### config.mk
export PLATFORM = ihp-sg13g2
export DESIGN_NAME = spectrum_bar_encoder
export DESIGN_NICKNAME = d
export VERILOG_FILES = /design/src/rtl/viz_pkg.sv /design/src/rtl/level_quantizer.sv /design/src/rtl/spectrum_bar_encoder.sv
export SDC_FILE = /design/constraint.sdc
export NUM_CORES = 1
export LEC_CHECK = 0
export ABC_AREA = 0
export BUFFER_PORTS_ARGS = -buffer_cell sg13g2_buf_2
export CAP_MARGIN = 10
export CELL_PAD_IN_SITES_DETAIL_PLACEMENT = 0
export CELL_PAD_IN_SITES_GLOBAL_PLACEMENT = 1
export CORE_ASPECT_RATIO = 2
export CORE_MARGIN = 25
export CORE_UTILIZATION = 46
export DETAILED_ROUTE_END_ITERATION = 10
export HOLD_SLACK_MARGIN = 0.08
export PLACE_DENSITY = 0.91
export SLEW_MARGIN = 0
export SYNTH_ARGS = -nofsm -noshare
export SYNTH_HDL_FRONTEND = slang
export SYNTH_SLANG_ARGS = --single-unit
export TNS_END_PERCENT = 10
### constraint.sdc
create_clock -name clk -period 10.8 [get_ports clk]
set_input_delay 2.16 -clock clk [delete_from_list [all_inputs] [get_ports clk]]
set_output_delay 2.16 -clock clk [all_outputs]
set_load 0.02 [all_outputs]
### src/rtl/viz_pkg.sv
// Shared definitions for the spectrum visualiser blocks.
// Holds the default band count and bar width, the band-index, bar and level
// types, the IDLE/PUBLISH state enum and the thermometer encoding helper
// used to turn a level into a bar pattern.
package viz_pkg;

  localparam int NUM_BANDS = 16;
  localparam int BAR_WIDTH = 18;

  typedef logic [3:0]           band_idx_t;
  typedef logic [BAR_WIDTH-1:0] bar_t;
  typedef logic [4:0]           level_t;

  typedef enum logic {
    IDLE,
    PUBLISH
  } state_e;

  // Thermometer code: the lowest 'level' segments lit, bit 0 at the bottom.
  // Computed in 32 bits so that a full-height level still yields all ones.
  function automatic bar_t thermo(level_t level);
    logic [31:0] ones;
    ones = (32'd1 << level) - 32'd1;
    return ones[BAR_WIDTH-1:0];
  endfunction

endpackage

### src/rtl/level_quantizer.sv
// Combinational priority encoder from an unsigned magnitude to a bar level.
// The level is the position of the highest set bit plus one, so zero maps to
// level 0 and a value with the top bit set maps to MAG_WIDTH.
// Ports:
//   mag_data  in  MAG_WIDTH  unsigned magnitude
//   level     out 5          quantized level, 0..MAG_WIDTH
module level_quantizer
  import viz_pkg::*;
#(
  parameter int MAG_WIDTH = 18
) (
  input  logic [MAG_WIDTH-1:0] mag_data,
  output level_t               level
);

  // Scan upward so the highest set bit is the last one to overwrite level.
  always_comb begin
    level = '0;
    for (int i = 0; i < MAG_WIDTH; i++) begin
      if (mag_data[i]) begin
        level = level_t'(i + 1);
      end
    end
  end

endmodule

### src/rtl/spectrum_bar_encoder.sv
// Turns per-band spectrum magnitudes into thermometer bar patterns for the
// VGA display. Peaks are accumulated per band during a frame; on each frame
// tick every bar is published one band per cycle, and each band level is then
// decayed, so bars jump up at once and fall back slowly.
// Ports:
//   clk, rst        clock and asynchronous active-high reset
//   mag_valid       magnitude sample present
//   mag_ready       block can accept a sample (low while publishing)
//   mag_band        band index of the sample
//   mag_data        unsigned magnitude of the sample
//   frame_tick      one-cycle pulse at the start of vertical blanking
//   bars            registered bar patterns, bit 0 is the bottom segment
//   bars_update     one-cycle pulse after the last bar has been written
//   frame_overrun   sticky flag: a frame tick arrived while publishing
module spectrum_bar_encoder #(
  parameter int NUM_BANDS = viz_pkg::NUM_BANDS,
  parameter int BAR_WIDTH = viz_pkg::BAR_WIDTH,
  parameter int MAG_WIDTH = viz_pkg::BAR_WIDTH,
  parameter int DECAY     = 1
) (
  input  logic                                clk,
  input  logic                                rst,
  input  logic                                mag_valid,
  output logic                                mag_ready,
  input  logic [3:0]                          mag_band,
  input  logic [MAG_WIDTH-1:0]                mag_data,
  input  logic                                frame_tick,
  output logic [NUM_BANDS-1:0][BAR_WIDTH-1:0] bars,
  output logic                                bars_update,
  output logic                                frame_overrun
);
  import viz_pkg::*;

  state_e    r_state;
  state_e    w_nextState;
  band_idx_t r_idx;
  band_idx_t w_nextIdx;
  level_t    r_lvl [NUM_BANDS];
  level_t    w_sampleLevel;
  logic      w_accept;
  logic      w_lastIdx;

  logic [NUM_BANDS-1:0][BAR_WIDTH-1:0] r_bars;
  logic                                r_barsUpdate;
  logic                                r_overrun;

  // Saturating per-frame decay of a band level.
  function automatic level_t decayLevel(level_t lvl);
    if (int'(lvl) > DECAY) begin
      return level_t'(int'(lvl) - DECAY);
    end
    return '0;
  endfunction

  level_quantizer #(
    .MAG_WIDTH (MAG_WIDTH)
  ) u_quantizer (
    .mag_data (mag_data),
    .level    (w_sampleLevel)
  );

  assign mag_ready = (r_state == IDLE);
  assign w_lastIdx = (int'(r_idx) == NUM_BANDS - 1);
  // Band indices beyond the configured band count are accepted but dropped.
  assign w_accept  = mag_valid && mag_ready && (int'(mag_band) < NUM_BANDS);

  // State and publish index registers.
  always_ff @(posedge clk or posedge rst) begin
    if (rst) begin
      r_state <= IDLE;
      r_idx   <= '0;
    end else begin
      r_state <= w_nextState;
      r_idx   <= w_nextIdx;
    end
  end

  // Next state: a frame tick in IDLE starts a walk over all bands; ticks that
  // arrive during that walk do not queue another publish.
  always_comb begin
    w_nextState = r_state;
    w_nextIdx   = r_idx;
    case (r_state)
      IDLE: begin
        if (frame_tick) begin
          w_nextState = PUBLISH;
          w_nextIdx   = '0;
        end
      end
      PUBLISH: begin
        if (w_lastIdx) begin
          w_nextState = IDLE;
        end else begin
          w_nextIdx = r_idx + band_idx_t'(1);
        end
      end
      default: begin
        w_nextState = IDLE;
      end
    endcase
  end

  // Level accumulation, publishing and status flags. Samples only land in
  // IDLE, so a sample taken together with a frame tick is already merged
  // when the publish reads that band, and never collides with the decay.
  always_ff @(posedge clk or posedge rst) begin
    if (rst) begin
      for (int b = 0; b < NUM_BANDS; b++) begin
        r_lvl[b] <= '0;
      end
      r_bars       <= '0;
      r_barsUpdate <= 1'b0;
      r_overrun    <= 1'b0;
    end else begin
      r_barsUpdate <= 1'b0;
      if (w_accept && (w_sampleLevel > r_lvl[mag_band])) begin
        r_lvl[mag_band] <= w_sampleLevel;
      end
      if (r_state == PUBLISH) begin
        r_bars[r_idx] <= thermo(r_lvl[r_idx]);
        r_lvl[r_idx]  <= decayLevel(r_lvl[r_idx]);
        r_barsUpdate  <= w_lastIdx;
        if (frame_tick) begin
          r_overrun <= 1'b1;
        end
      end
    end
  end

  assign bars          = r_bars;
  assign bars_update   = r_barsUpdate;
  assign frame_overrun = r_overrun;

endmodule

Yosys cells after proc, flatten, opt, wreduce, memory -nomap -nowiden
Cells that the tools add are included.
{"block": "totals", "regBits": 375, "wordCells": 108, "output_inout_bits": 291, "inputBits": 26}
{"block": "op_classes", "n_shift": 1, "eq_ne": 3, "n_reduce_logical": 7, "bitwise": 3, "n_addsub": 3, "n_lt_le_gt_ge": 8, "n_mux": 47}
{"op": "$bwmux 288", "n": 1}
{"op": "$bwmux 80", "n": 2}
{"op": "$mux 80", "n": 2}
{"op": "$demux 18 s4", "n": 1}
{"op": "$mux 5", "n": 12}
{"op": "$bmux 5 s4", "n": 2}
{"op": "$demux 5 s4", "n": 2}
{"op": "$mux 4", "n": 10}
{"op": "$mux 18", "n": 1}
{"op": "$shl 1x5->18 const A", "n": 1}
{"op": "$sub 18x1->18 const B", "n": 1}
{"op": "$mux 3", "n": 4}
{"op": "$ge 5x5->1 const B", "n": 2}
{"op": "$lt 5x1->1 const B", "n": 2}
{"op": "$not 4->5", "n": 2}
{"op": "$pmux 4 s2", "n": 1}
{"op": "$mux 1", "n": 6}
{"op": "$gt 5x1->1 const B", "n": 1}
{"op": "$gt 5x5->1", "n": 1}
{"op": "$logic_and 1x1->1", "n": 5}
{"op": "$lt 4x5->1 const B", "n": 1}
{"op": "$sub 5x1->5 const B", "n": 1}
{"op": "$add 4x1->4 const B", "n": 1}
{"op": "$eq 4x1->1 const B", "n": 1}
{"op": "other kinds (7)", "n": 9}

Logic depth before layout (Yosys ltp)
Gate-level depths: netlist of the first run.
{"block": "depth", "depth_word": 23, "ltp_mapped": 13}

By module
From an unflattened synthesis of the first run, not the netlist that was laid out.
{"block": "hier_totals", "hier_cells": 1729, "hier_area_um2": 33153.8}
{"mod": "spectrum_bar_encoder", "area_each_um2": 32836.3, "instances": 1, "seq_area_each_um2": 18370.8, "cells_per_inst": 1695}
{"mod": "level_quantizer", "area_each_um2": 317.5, "instances": 1, "seq_area_each_um2": 0.0, "cells_per_inst": 34}

Least setup slack after synthesis of the first run
No wires, ideal clock.
{"block": "synth_path", "path_type": "in2reg", "startpoint": "input port mag_band[0]", "endpoint": "register r_lvl[29] (netlist bit)", "path_stages": 13, "setup_time_ns": 0.138, "slack_ns": 7.177, "path_buffers": 5, "t_arrival_ns": 3.485, "cell_sequence": "buf_8 buf_16 mux4_1 mux4_1 xnor2_1 and4_1 nor2_1 a21oi_2 buf_8 buf_8 buf_4 a21oi_1 a221oi_1"}
{"block": "synth_via", "elab_chain_len": 9, "word_cells_on_any_way": 15, "classes_between": "order compare (3); mux (9); bitwise (1); reduce/logical (2)"}
{"item": "from (decl)", "line": "spectrum_bar_encoder.sv:25", "text": "input logic [3:0] mag_band,"}
{"item": "$not 4->5 (not written as such) (*)", "line": "spectrum_bar_encoder.sv:116, spectrum_bar_encoder.sv:117"}
{"item": "$bmux 5 s4, or another cell as far along", "line": "spectrum_bar_encoder.sv:116", "text": "if (w_accept && (w_sampleLevel > r_lvl[mag_band])) begin"}
{"item": "$mux 5 (not written as such) or $logic_and 1x1->1 (tied branches)", "line": "spectrum_bar_encoder.sv:116, spectrum_bar_encoder.sv:117"}
{"item": "$mux 5, on equally long branches", "line": "spectrum_bar_encoder.sv:116, spectrum_bar_encoder.sv:117"}
{"item": "$gt 5x5->1 or $demux 5 s4 (tied branches)", "line": "spectrum_bar_encoder.sv:116, spectrum_bar_encoder.sv:117"}
{"item": "$logic_and 1x1->1 or $bwmux 80 (tied branches)", "line": "spectrum_bar_encoder.sv:116, spectrum_bar_encoder.sv:117"}
{"item": "$mux 80 (*)", "line": "spectrum_bar_encoder.sv:116"}
{"item": "$bwmux 80", "line": "spectrum_bar_encoder.sv:121", "text": "r_lvl[r_idx] <= decayLevel(r_lvl[r_idx]);"}
{"item": "$mux 80 (*)", "line": "spectrum_bar_encoder.sv:119", "text": "if (r_state == PUBLISH) begin"}
{"item": "to (signal, indexed assignment)", "line": "spectrum_bar_encoder.sv:117", "text": "r_lvl[mag_band] <= w_sampleLevel;"}
{"item": "to (signal, indexed assignment)", "line": "spectrum_bar_encoder.sv:121"}
{"item": "to (decl)", "line": "spectrum_bar_encoder.sv:38", "text": "level_t r_lvl [NUM_BANDS];"}
Every way passes the cells marked *; elsewhere a longest branch is shown, timed or not. The select of a mux whose other input is x is not followed.
A chain may end at the register's enable or synchronous reset.

Worst setup path after layout of the first run
{"block": "layout_path", "startpoint": "input port mag_band[0]", "endpoint": "register r_lvl[71] (netlist bit)"}
The elaborated chain is that of the path after synthesis.

==> impl_metrics.ini, run 1 <==
[outcome]
status = finished, final reports clean

[clock_tree]
clk_pin_slew_ns = 0.02
cts_made_buffers = 56
cts_setup_buffers = 0
clock_latency_ns = 0.28
clock_sinks = 375
holdBufCountCts = 0
post_cts_resized = 0
htree_num_levels = 3
cts_root_buf = buf_16
cts_tree = built
cts_buffer_depth = 3

[global_route]
grt_max_degree = 9
grt_pass1_vias = 14820
antenna_found_initial = 0
grt_first_pass_wirelength_mm = 123.6
overflow = 0
grtUsageTotal_pct = 11.29

[synth]
syn_area_per_cell_um2 = 18.59
yosysTopAreaCellShare_pct = 58.10
syn-num-nets = 1727
ys_seq_area_share_pct = 58.10
ys_ff_latch = 375
synth_cells = 1701
yosysTopAreaCell = dfrbpq_1
yosys_most_used_dff = dfrbpq_1
synth_cell_types = 32
synth_area_mm2 = 0.03162
synthTopCellsByArea = dfrbpq_1, o21ai_1, nand2_1
synth_warnings = 1

[critical_path]
crit_arrival_ns = 5.06
cp-end-kind = register
crit_required_ns = 10.94
path_class = in2reg
startpoint_type = input port
crit_path_max_fanout = 8

[sta]
period_minus_slack_ns = 4.921
fin_ws_ns = 5.879
fmax_mhz = 203.2
slew_viol_final = 0
fin_crit_sh_pct = 45.56
setup_tns_ns = 0
finalHoldViolCount = 0
rsz0062_at_grt = false
tightestPinTransition_ns = 0.8426
skew_ns = 0.01003
slew_headroom_pct = 66.39
fanout_violations = 0
finalSetupViolations = 0

[floorplanning]
core_area_mm2 = 0.06776
dieArea_mm2 = 0.09905
taps = 0
die_h_um = 420.8
num_rows = 97
start_util_pct = 46.66
die_w_um = 235.4
io_pins = 317

[detailed_routing]
drc = 0
num_vias = 15610
dr.first_iter.drc_count = 1436
ant_nets = 0
avgRoutedWirePerCell_um = 40.30
drt-total-wl_mm = 86.84
viasPerCell = 7.243
first_pass_iters = 5

[placed_design]
port_buffers = 316
pre_cts_ws_ns = 5.698
dpl.hpwl_mm = 69.38
gp_congestion = 0.5797
placed_area_mm2 = 0.03440

[flow_run]
max_cap_violations = 0

[pwr]
p_per_area_mw_per_mm2 = 182.4
power.leakage_uw = 2.181
ir_drop_uv = 2441

[cells_and_area]
nFillCells = 3601
drive_gt1_share_pct = 18.19
multi_input_area_mm2 = 0.01131
fin_nets = 2181
syn_to_final_growth_pct = 16.99
seq_area_mm2 = 0.01837
finalInstanceArea_mm2 = 0.03699
antenna_cells = 0

[worst_hold_path]
hp-class = reg2reg
-- cell usage after synthesis (3+ instances only) --
| cell type | n |
|---|---|
| o21ai_1 | 378 |
| dfrbpq_1 | 375 |
| nand2_1 | 344 |
| a21oi_1 | 101 |
| nor2_1 | 97 |
| buf_1 | 91 |
| mux4_1 | 48 |
| a22oi_1 | 40 |
| and2_1 | 37 |
| buf_2 | 26 |
| buf_8 | 22 |
| buf_4 | 20 |
| nand2b_1 | 20 |
| a221oi_1 | 17 |
| inv_1 | 14 |
| nor3_1 | 11 |
| a21oi_2 | 10 |
| nor2b_1 | 9 |
| or2_1 | 7 |
| nor4_1 | 6 |
| nor2_2 | 5 |
| a21o_1 | 4 |
| or3_1 | 4 |
| buf_16 | 3 |
-- metal layers --
metal	track usage (%)	routed length, µm	up-vias
Metal4	1.682	8425	20
Metal5	0	68	-
Metal2	29.33	44130	7526
Metal3	15.67	34210	916
Metal1	-	-	7147
-- through the flow --
step / hold slack, ns / power [µW] / std cells / util (%)
floorplan: 0.2750 / 4559 / 1701 / -
global placement: 0.2711 / 5491 / 2097 / 50.77
detailed placement: 0.2753 / 5555 / 2097 / 50.77
CTS: 0.2823 / 6732 / 2155 / 54.59
global route: 0.2889 / 7036 / 2155 / 54.59
finish: 0.2783 / 6746 / 2155 / 54.59
-- flip-flops by register name (all words and copies together), names as in the netlist --
signal	count
bars	288
bars_update	1
r_lvl	80
r_idx	4
r_state	1
frame_overrun	1
-- path summary, 6_finish.rpt --
kind                             start         to  slack (ns)  depth (start not counted)
max                        mag_band[0]  r_lvl[71]        5.88                         15
min                          bars[268]  bars[268]        0.28                          2
max reg2reg                   r_idx[0]   bars[20]        7.33                         11
min reg2reg                  bars[268]  bars[268]        0.28                          2
max in group asynchronous          rst  bars[278]        6.59                         10
min in group asynchronous          rst  bars[225]        2.17                          2
-- kinds of logic (layout without fill, tap and decap cells) --
kind of cell	Yosys count	after routing	synth area share [%]
buffers and inverters	179	633	6.146
XOR/XNOR	1	1	0.04591
AO/OA/AOI/OAI	550	550	16.52
multiplexers	48	48	5.784
AND/OR/NAND/NOR	548	548	13.41
flip-flops	375	375	58.10
-- layout make-up --
class,instances,area share (%)
sequential,375,49.66
multi-input combinational,1147,30.56
timing repair buffer,558,12.50
clock buffer,57,6.989
inverter,17,0.2747
clock inverter,1,0.01471
-- worst max-delay path, stage by stage --
cell	delay, ns
buf_2	0.15
buf_1	0.34
buf_1	0.31
mux4_1	0.23
a22oi_1	0.07
and2_1	0.10
a221oi_1	0.20
a21o_1	0.20
buf_1	0.20
buf_1	0.22
buf_1	0.23
buf_1	0.20
buf_1	0.21
o21ai_1	0.12
o21ai_1	0.11
-- where the power goes --
part	internal [µW]	total (µW)	switching, µW
logic	745	2550	1800
clock network	768	1180	406
registers	2730	3020	295
-- cell usage in the layout, fill, tap and decap left out, types with 2 or more instances in the layout --
cell type / netlist / final
buf_2: 26 / 316
and2_1: 37 / 37
nor4_1: 6 / 6
a21o_1: 4 / 4
a21oi_2: 10 / 10
a22oi_1: 40 / 40
nand3_1: 2 / 2
inv_2: 2 / 2
and4_1: 2 / 2
buf_16: 3 / 57
a221oi_1: 17 / 17
nor2_1: 97 / 97
nor2_2: 5 / 5
inv_1: 14 / 15
nor2b_1: 9 / 9
dfrbpq_1: 375 / 375
o21ai_1: 378 / 378
nor3_1: 11 / 11
or2_1: 7 / 7
or4_1: 2 / 2
nand2b_1: 20 / 20
a21oi_1: 101 / 101
or3_1: 4 / 4
mux4_1: 48 / 48
buf_1: 91 / 242
nand2_1: 344 / 344
Power figures use the tool's default switching activity.
==> inputs of run 2 (changes only) <==
--- a/config.mk
+++ b/config.mk
@@ -5,17 +5,17 @@
 export SDC_FILE = /design/constraint.sdc
 export NUM_CORES = 1
 export LEC_CHECK = 0
-export ABC_AREA = 0
+export ABC_AREA = 1
 export BUFFER_PORTS_ARGS = -buffer_cell sg13g2_buf_2
 export CAP_MARGIN = 10
 export CELL_PAD_IN_SITES_DETAIL_PLACEMENT = 0
 export CELL_PAD_IN_SITES_GLOBAL_PLACEMENT = 1
 export CORE_ASPECT_RATIO = 2
 export CORE_MARGIN = 25
-export CORE_UTILIZATION = 46
+export CORE_UTILIZATION = 41
 export DETAILED_ROUTE_END_ITERATION = 10
 export HOLD_SLACK_MARGIN = 0.08
-export PLACE_DENSITY = 0.91
+export PLACE_DENSITY = 0.87
 export SLEW_MARGIN = 0
 export SYNTH_ARGS = -nofsm -noshare
 export SYNTH_HDL_FRONTEND = slang
==> constraint.sdc (replaced) <==
create_clock -name clk -period 4.1 [get_ports clk]
set_input_delay 0.82 -clock clk [delete_from_list [all_inputs] [get_ports clk]]
set_output_delay 0.82 -clock clk [all_outputs]
set_load 0.02 [all_outputs]
==> impl_metrics.ini, run 2 <==
[critical_path]
crit_path_max_fanout = 8
worstPathCellList = buf_2 -> inv_2 -> nor2_1 -> buf_2 -> buf_1 -> a22oi_1 -> a21oi_1 -> nor2_1 -> nand2_1 -> inv_1 -> a21oi_1 -> nand3_1 -> nand2_2 -> buf_1 -> buf_1 -> nand4_1 -> inv_1 -> nand2_1 -> nand3_1
path_class = in2reg
crit_path_max_incr_delay_ns = 0.39
cpMostUsedCell = buf_1
crit_arrival_ns = 3.42
startpoint_type = input port
crit_required_ns = 4.26
cp-end-kind = register
cp_slowest_cell = nand4_1

[detailed_routing]
drt-metal2-wl_mm = 44.04
first_pass_iters = 5
viasPerCell = 6.707
dr.first_iter.drc_count = 1453
avgRoutedWirePerCell_um = 37.58
num_vias = 15310
top_signal_layer_used = Metal5
drc = 0
wl_metal3_mm = 33.57
route.metal4.wl_mm = 8.106
ant_nets = 0
drt-total-wl_mm = 85.75

[synth]
synth_warnings = 1
yosysTopAreaCell = dfrbpq_1
ys_seq_area_share_pct = 58.30
synth_common_cells = dfrbpq_1, nand2_1, nor2_1
yosysTopAreaCellShare_pct = 58.30
ys_ff_latch = 375
synthTopCellsByArea = dfrbpq_1, nand2_1, a21oi_1
synth_area_mm2 = 0.03151
syn_area_per_cell_um2 = 17.25
yosys_most_used_dff = dfrbpq_1
syn-num-nets = 1853
synth_cell_types = 33
synth.most_common_cell = dfrbpq_1
synth_cells = 1827

[sta]
fmax_mhz = 306.8
skew_ns = 0.01142
period_minus_slack_ns = 3.259
fin_ws_ns = 0.8405
setup_tns_ns = 0
finalSetupViolations = 0
slew_viol_final = 0
tightestPinTransition_ns = 0.5408
fanout_violations = 0
slew_headroom_pct = 78.43
rsz0062_at_grt = false
finalHoldViolCount = 0
fin_crit_sh_pct = 79.50

[clock_tree]
holdBufCountCts = 0
cts_buffer_depth = 3
cts_root_buf = buf_16
clock_sinks = 375
clock_latency_ns = 0.28
cts_setup_buffers = 0
cts_made_buffers = 56
htree_num_levels = 3
cts_tree = built
clk_pin_slew_ns = 0.02
post_cts_resized = 0

[floorplanning]
dieArea_mm2 = 0.1088
core_area_mm2 = 0.07606
io_pins = 317
die_w_um = 246.0
die_h_um = 442.1
num_rows = 103
taps = 0
start_util_pct = 41.43

[pwr]
p_int_uw = 11380
combPwrFrac_pct = 37.9
power.share.sequential_pct = 44.8
power.leakage_uw = 2.669
p_per_area_mw_per_mm2 = 484.8
switching_power_uw = 6601
ir_drop_uv = 10120
switching_share_pct = 36.70
pwr-share-clk_pct = 17.3
power_uw = 17980

[cells_and_area]
fin_nets = 2308
largest_reg_flops = 288
nFillCells = 4381
mostFrequentLayoutCells = dfrbpq_1, buf_2, nand2_1
final_common_cell = dfrbpq_1
antenna_cells = 0
syn_to_final_growth_pct = 17.70
fin_util_pct = 48.77
drive_gt1_share_pct = 19.94
finalInstanceArea_mm2 = 0.03709

[flow_run]
max_cap_violations = 0

[placed_design]
gp_congestion = 0.5938
dpl.hpwl_mm = 69.43
placed_area_mm2 = 0.03450
pre_cts_ws_ns = 0.6391
port_buffers = 316

[global_route]
grt_max_degree = 9
grtUsageTotal_pct = 10.10
overflow = 0
antenna_found_initial = 0
grt_first_pass_wirelength_mm = 122.7
grt_pass1_vias = 14990

[worst_hold_path]
hp-class = reg2reg

[outcome]
status = finished, final reports clean
[run 2: path summary, 6_finish.rpt]
check                      depth (start not counted)        start  slack, ns   endpoint
min in group asynchronous                          3          rst       0.95   r_lvl[0]
min                                                2    bars[133]       0.29  bars[133]
max in group asynchronous                          6          rst       2.31   bars[62]
min reg2reg                                        2    bars[133]       0.29  bars[133]
max                                               19  mag_band[1]       0.84  r_lvl[28]
max reg2reg                                       16     r_idx[1]       1.03  r_lvl[20]
[run 2: cell families (layout without fill, tap and decap cells)]
logic type | Yosys count | count (layout) | share of synthesized area (%)
compound gates | 321 | 321 | 9.937
mux | 80 | 80 | 4.607
buf+inv | 303 | 758 | 7.693
xor+xnor | 1 | 1 | 0.04607
flops | 375 | 375 | 58.30
simple gates | 747 | 747 | 19.42
[run 2: layout make-up]
| type | instances | area [µm²] | area share, % |
|---|---|---|---|
| flip-flops and latches | 375 | 18370 | 49.53 |
| multi-input cells | 1149 | 10720 | 28.90 |
| repair buffers | 529 | 4418 | 11.91 |
| clock buffers | 57 | 2586 | 6.970 |
| inverters | 171 | 994.3 | 2.680 |
| clock inverters | 1 | 5.443 | 0.01467 |
[run 2: critical path, delay by kind of cell]
kind	cells	cell delay [ns]
simple gates	8	1.12
compound gates	3	0.27
buf+inv	8	1.20
[run 2: per-stage QoR]
step	cells	hold slack [ns]
finish	2282	0.2856
global route	2282	0.2963
CTS	2282	0.2870
detailed placement	2224	0.2756
global placement	2224	0.2739
floorplan	1827	0.2999
[run 2: metal layers]
metal / track usage [%] / vias up
Metal1: - / 7250
Metal2: 26.47 / 7267
Metal3: 13.91 / 775
Metal4: 1.466 / 13
Metal5: 0 / -
[run 2: power by group through the flow]
stage | logic [µW] | clock network (µW) | registers, µW
after floorplan | 3160 | 0 | 8600
final | 6810 | 3110 | 8060
after global routing | 7430 | 3240 | 8200
after CTS | 6850 | 3120 | 8060
after detailed placement | 6840 | 0 | 8080
after global placement | 6700 | 0 | 8040
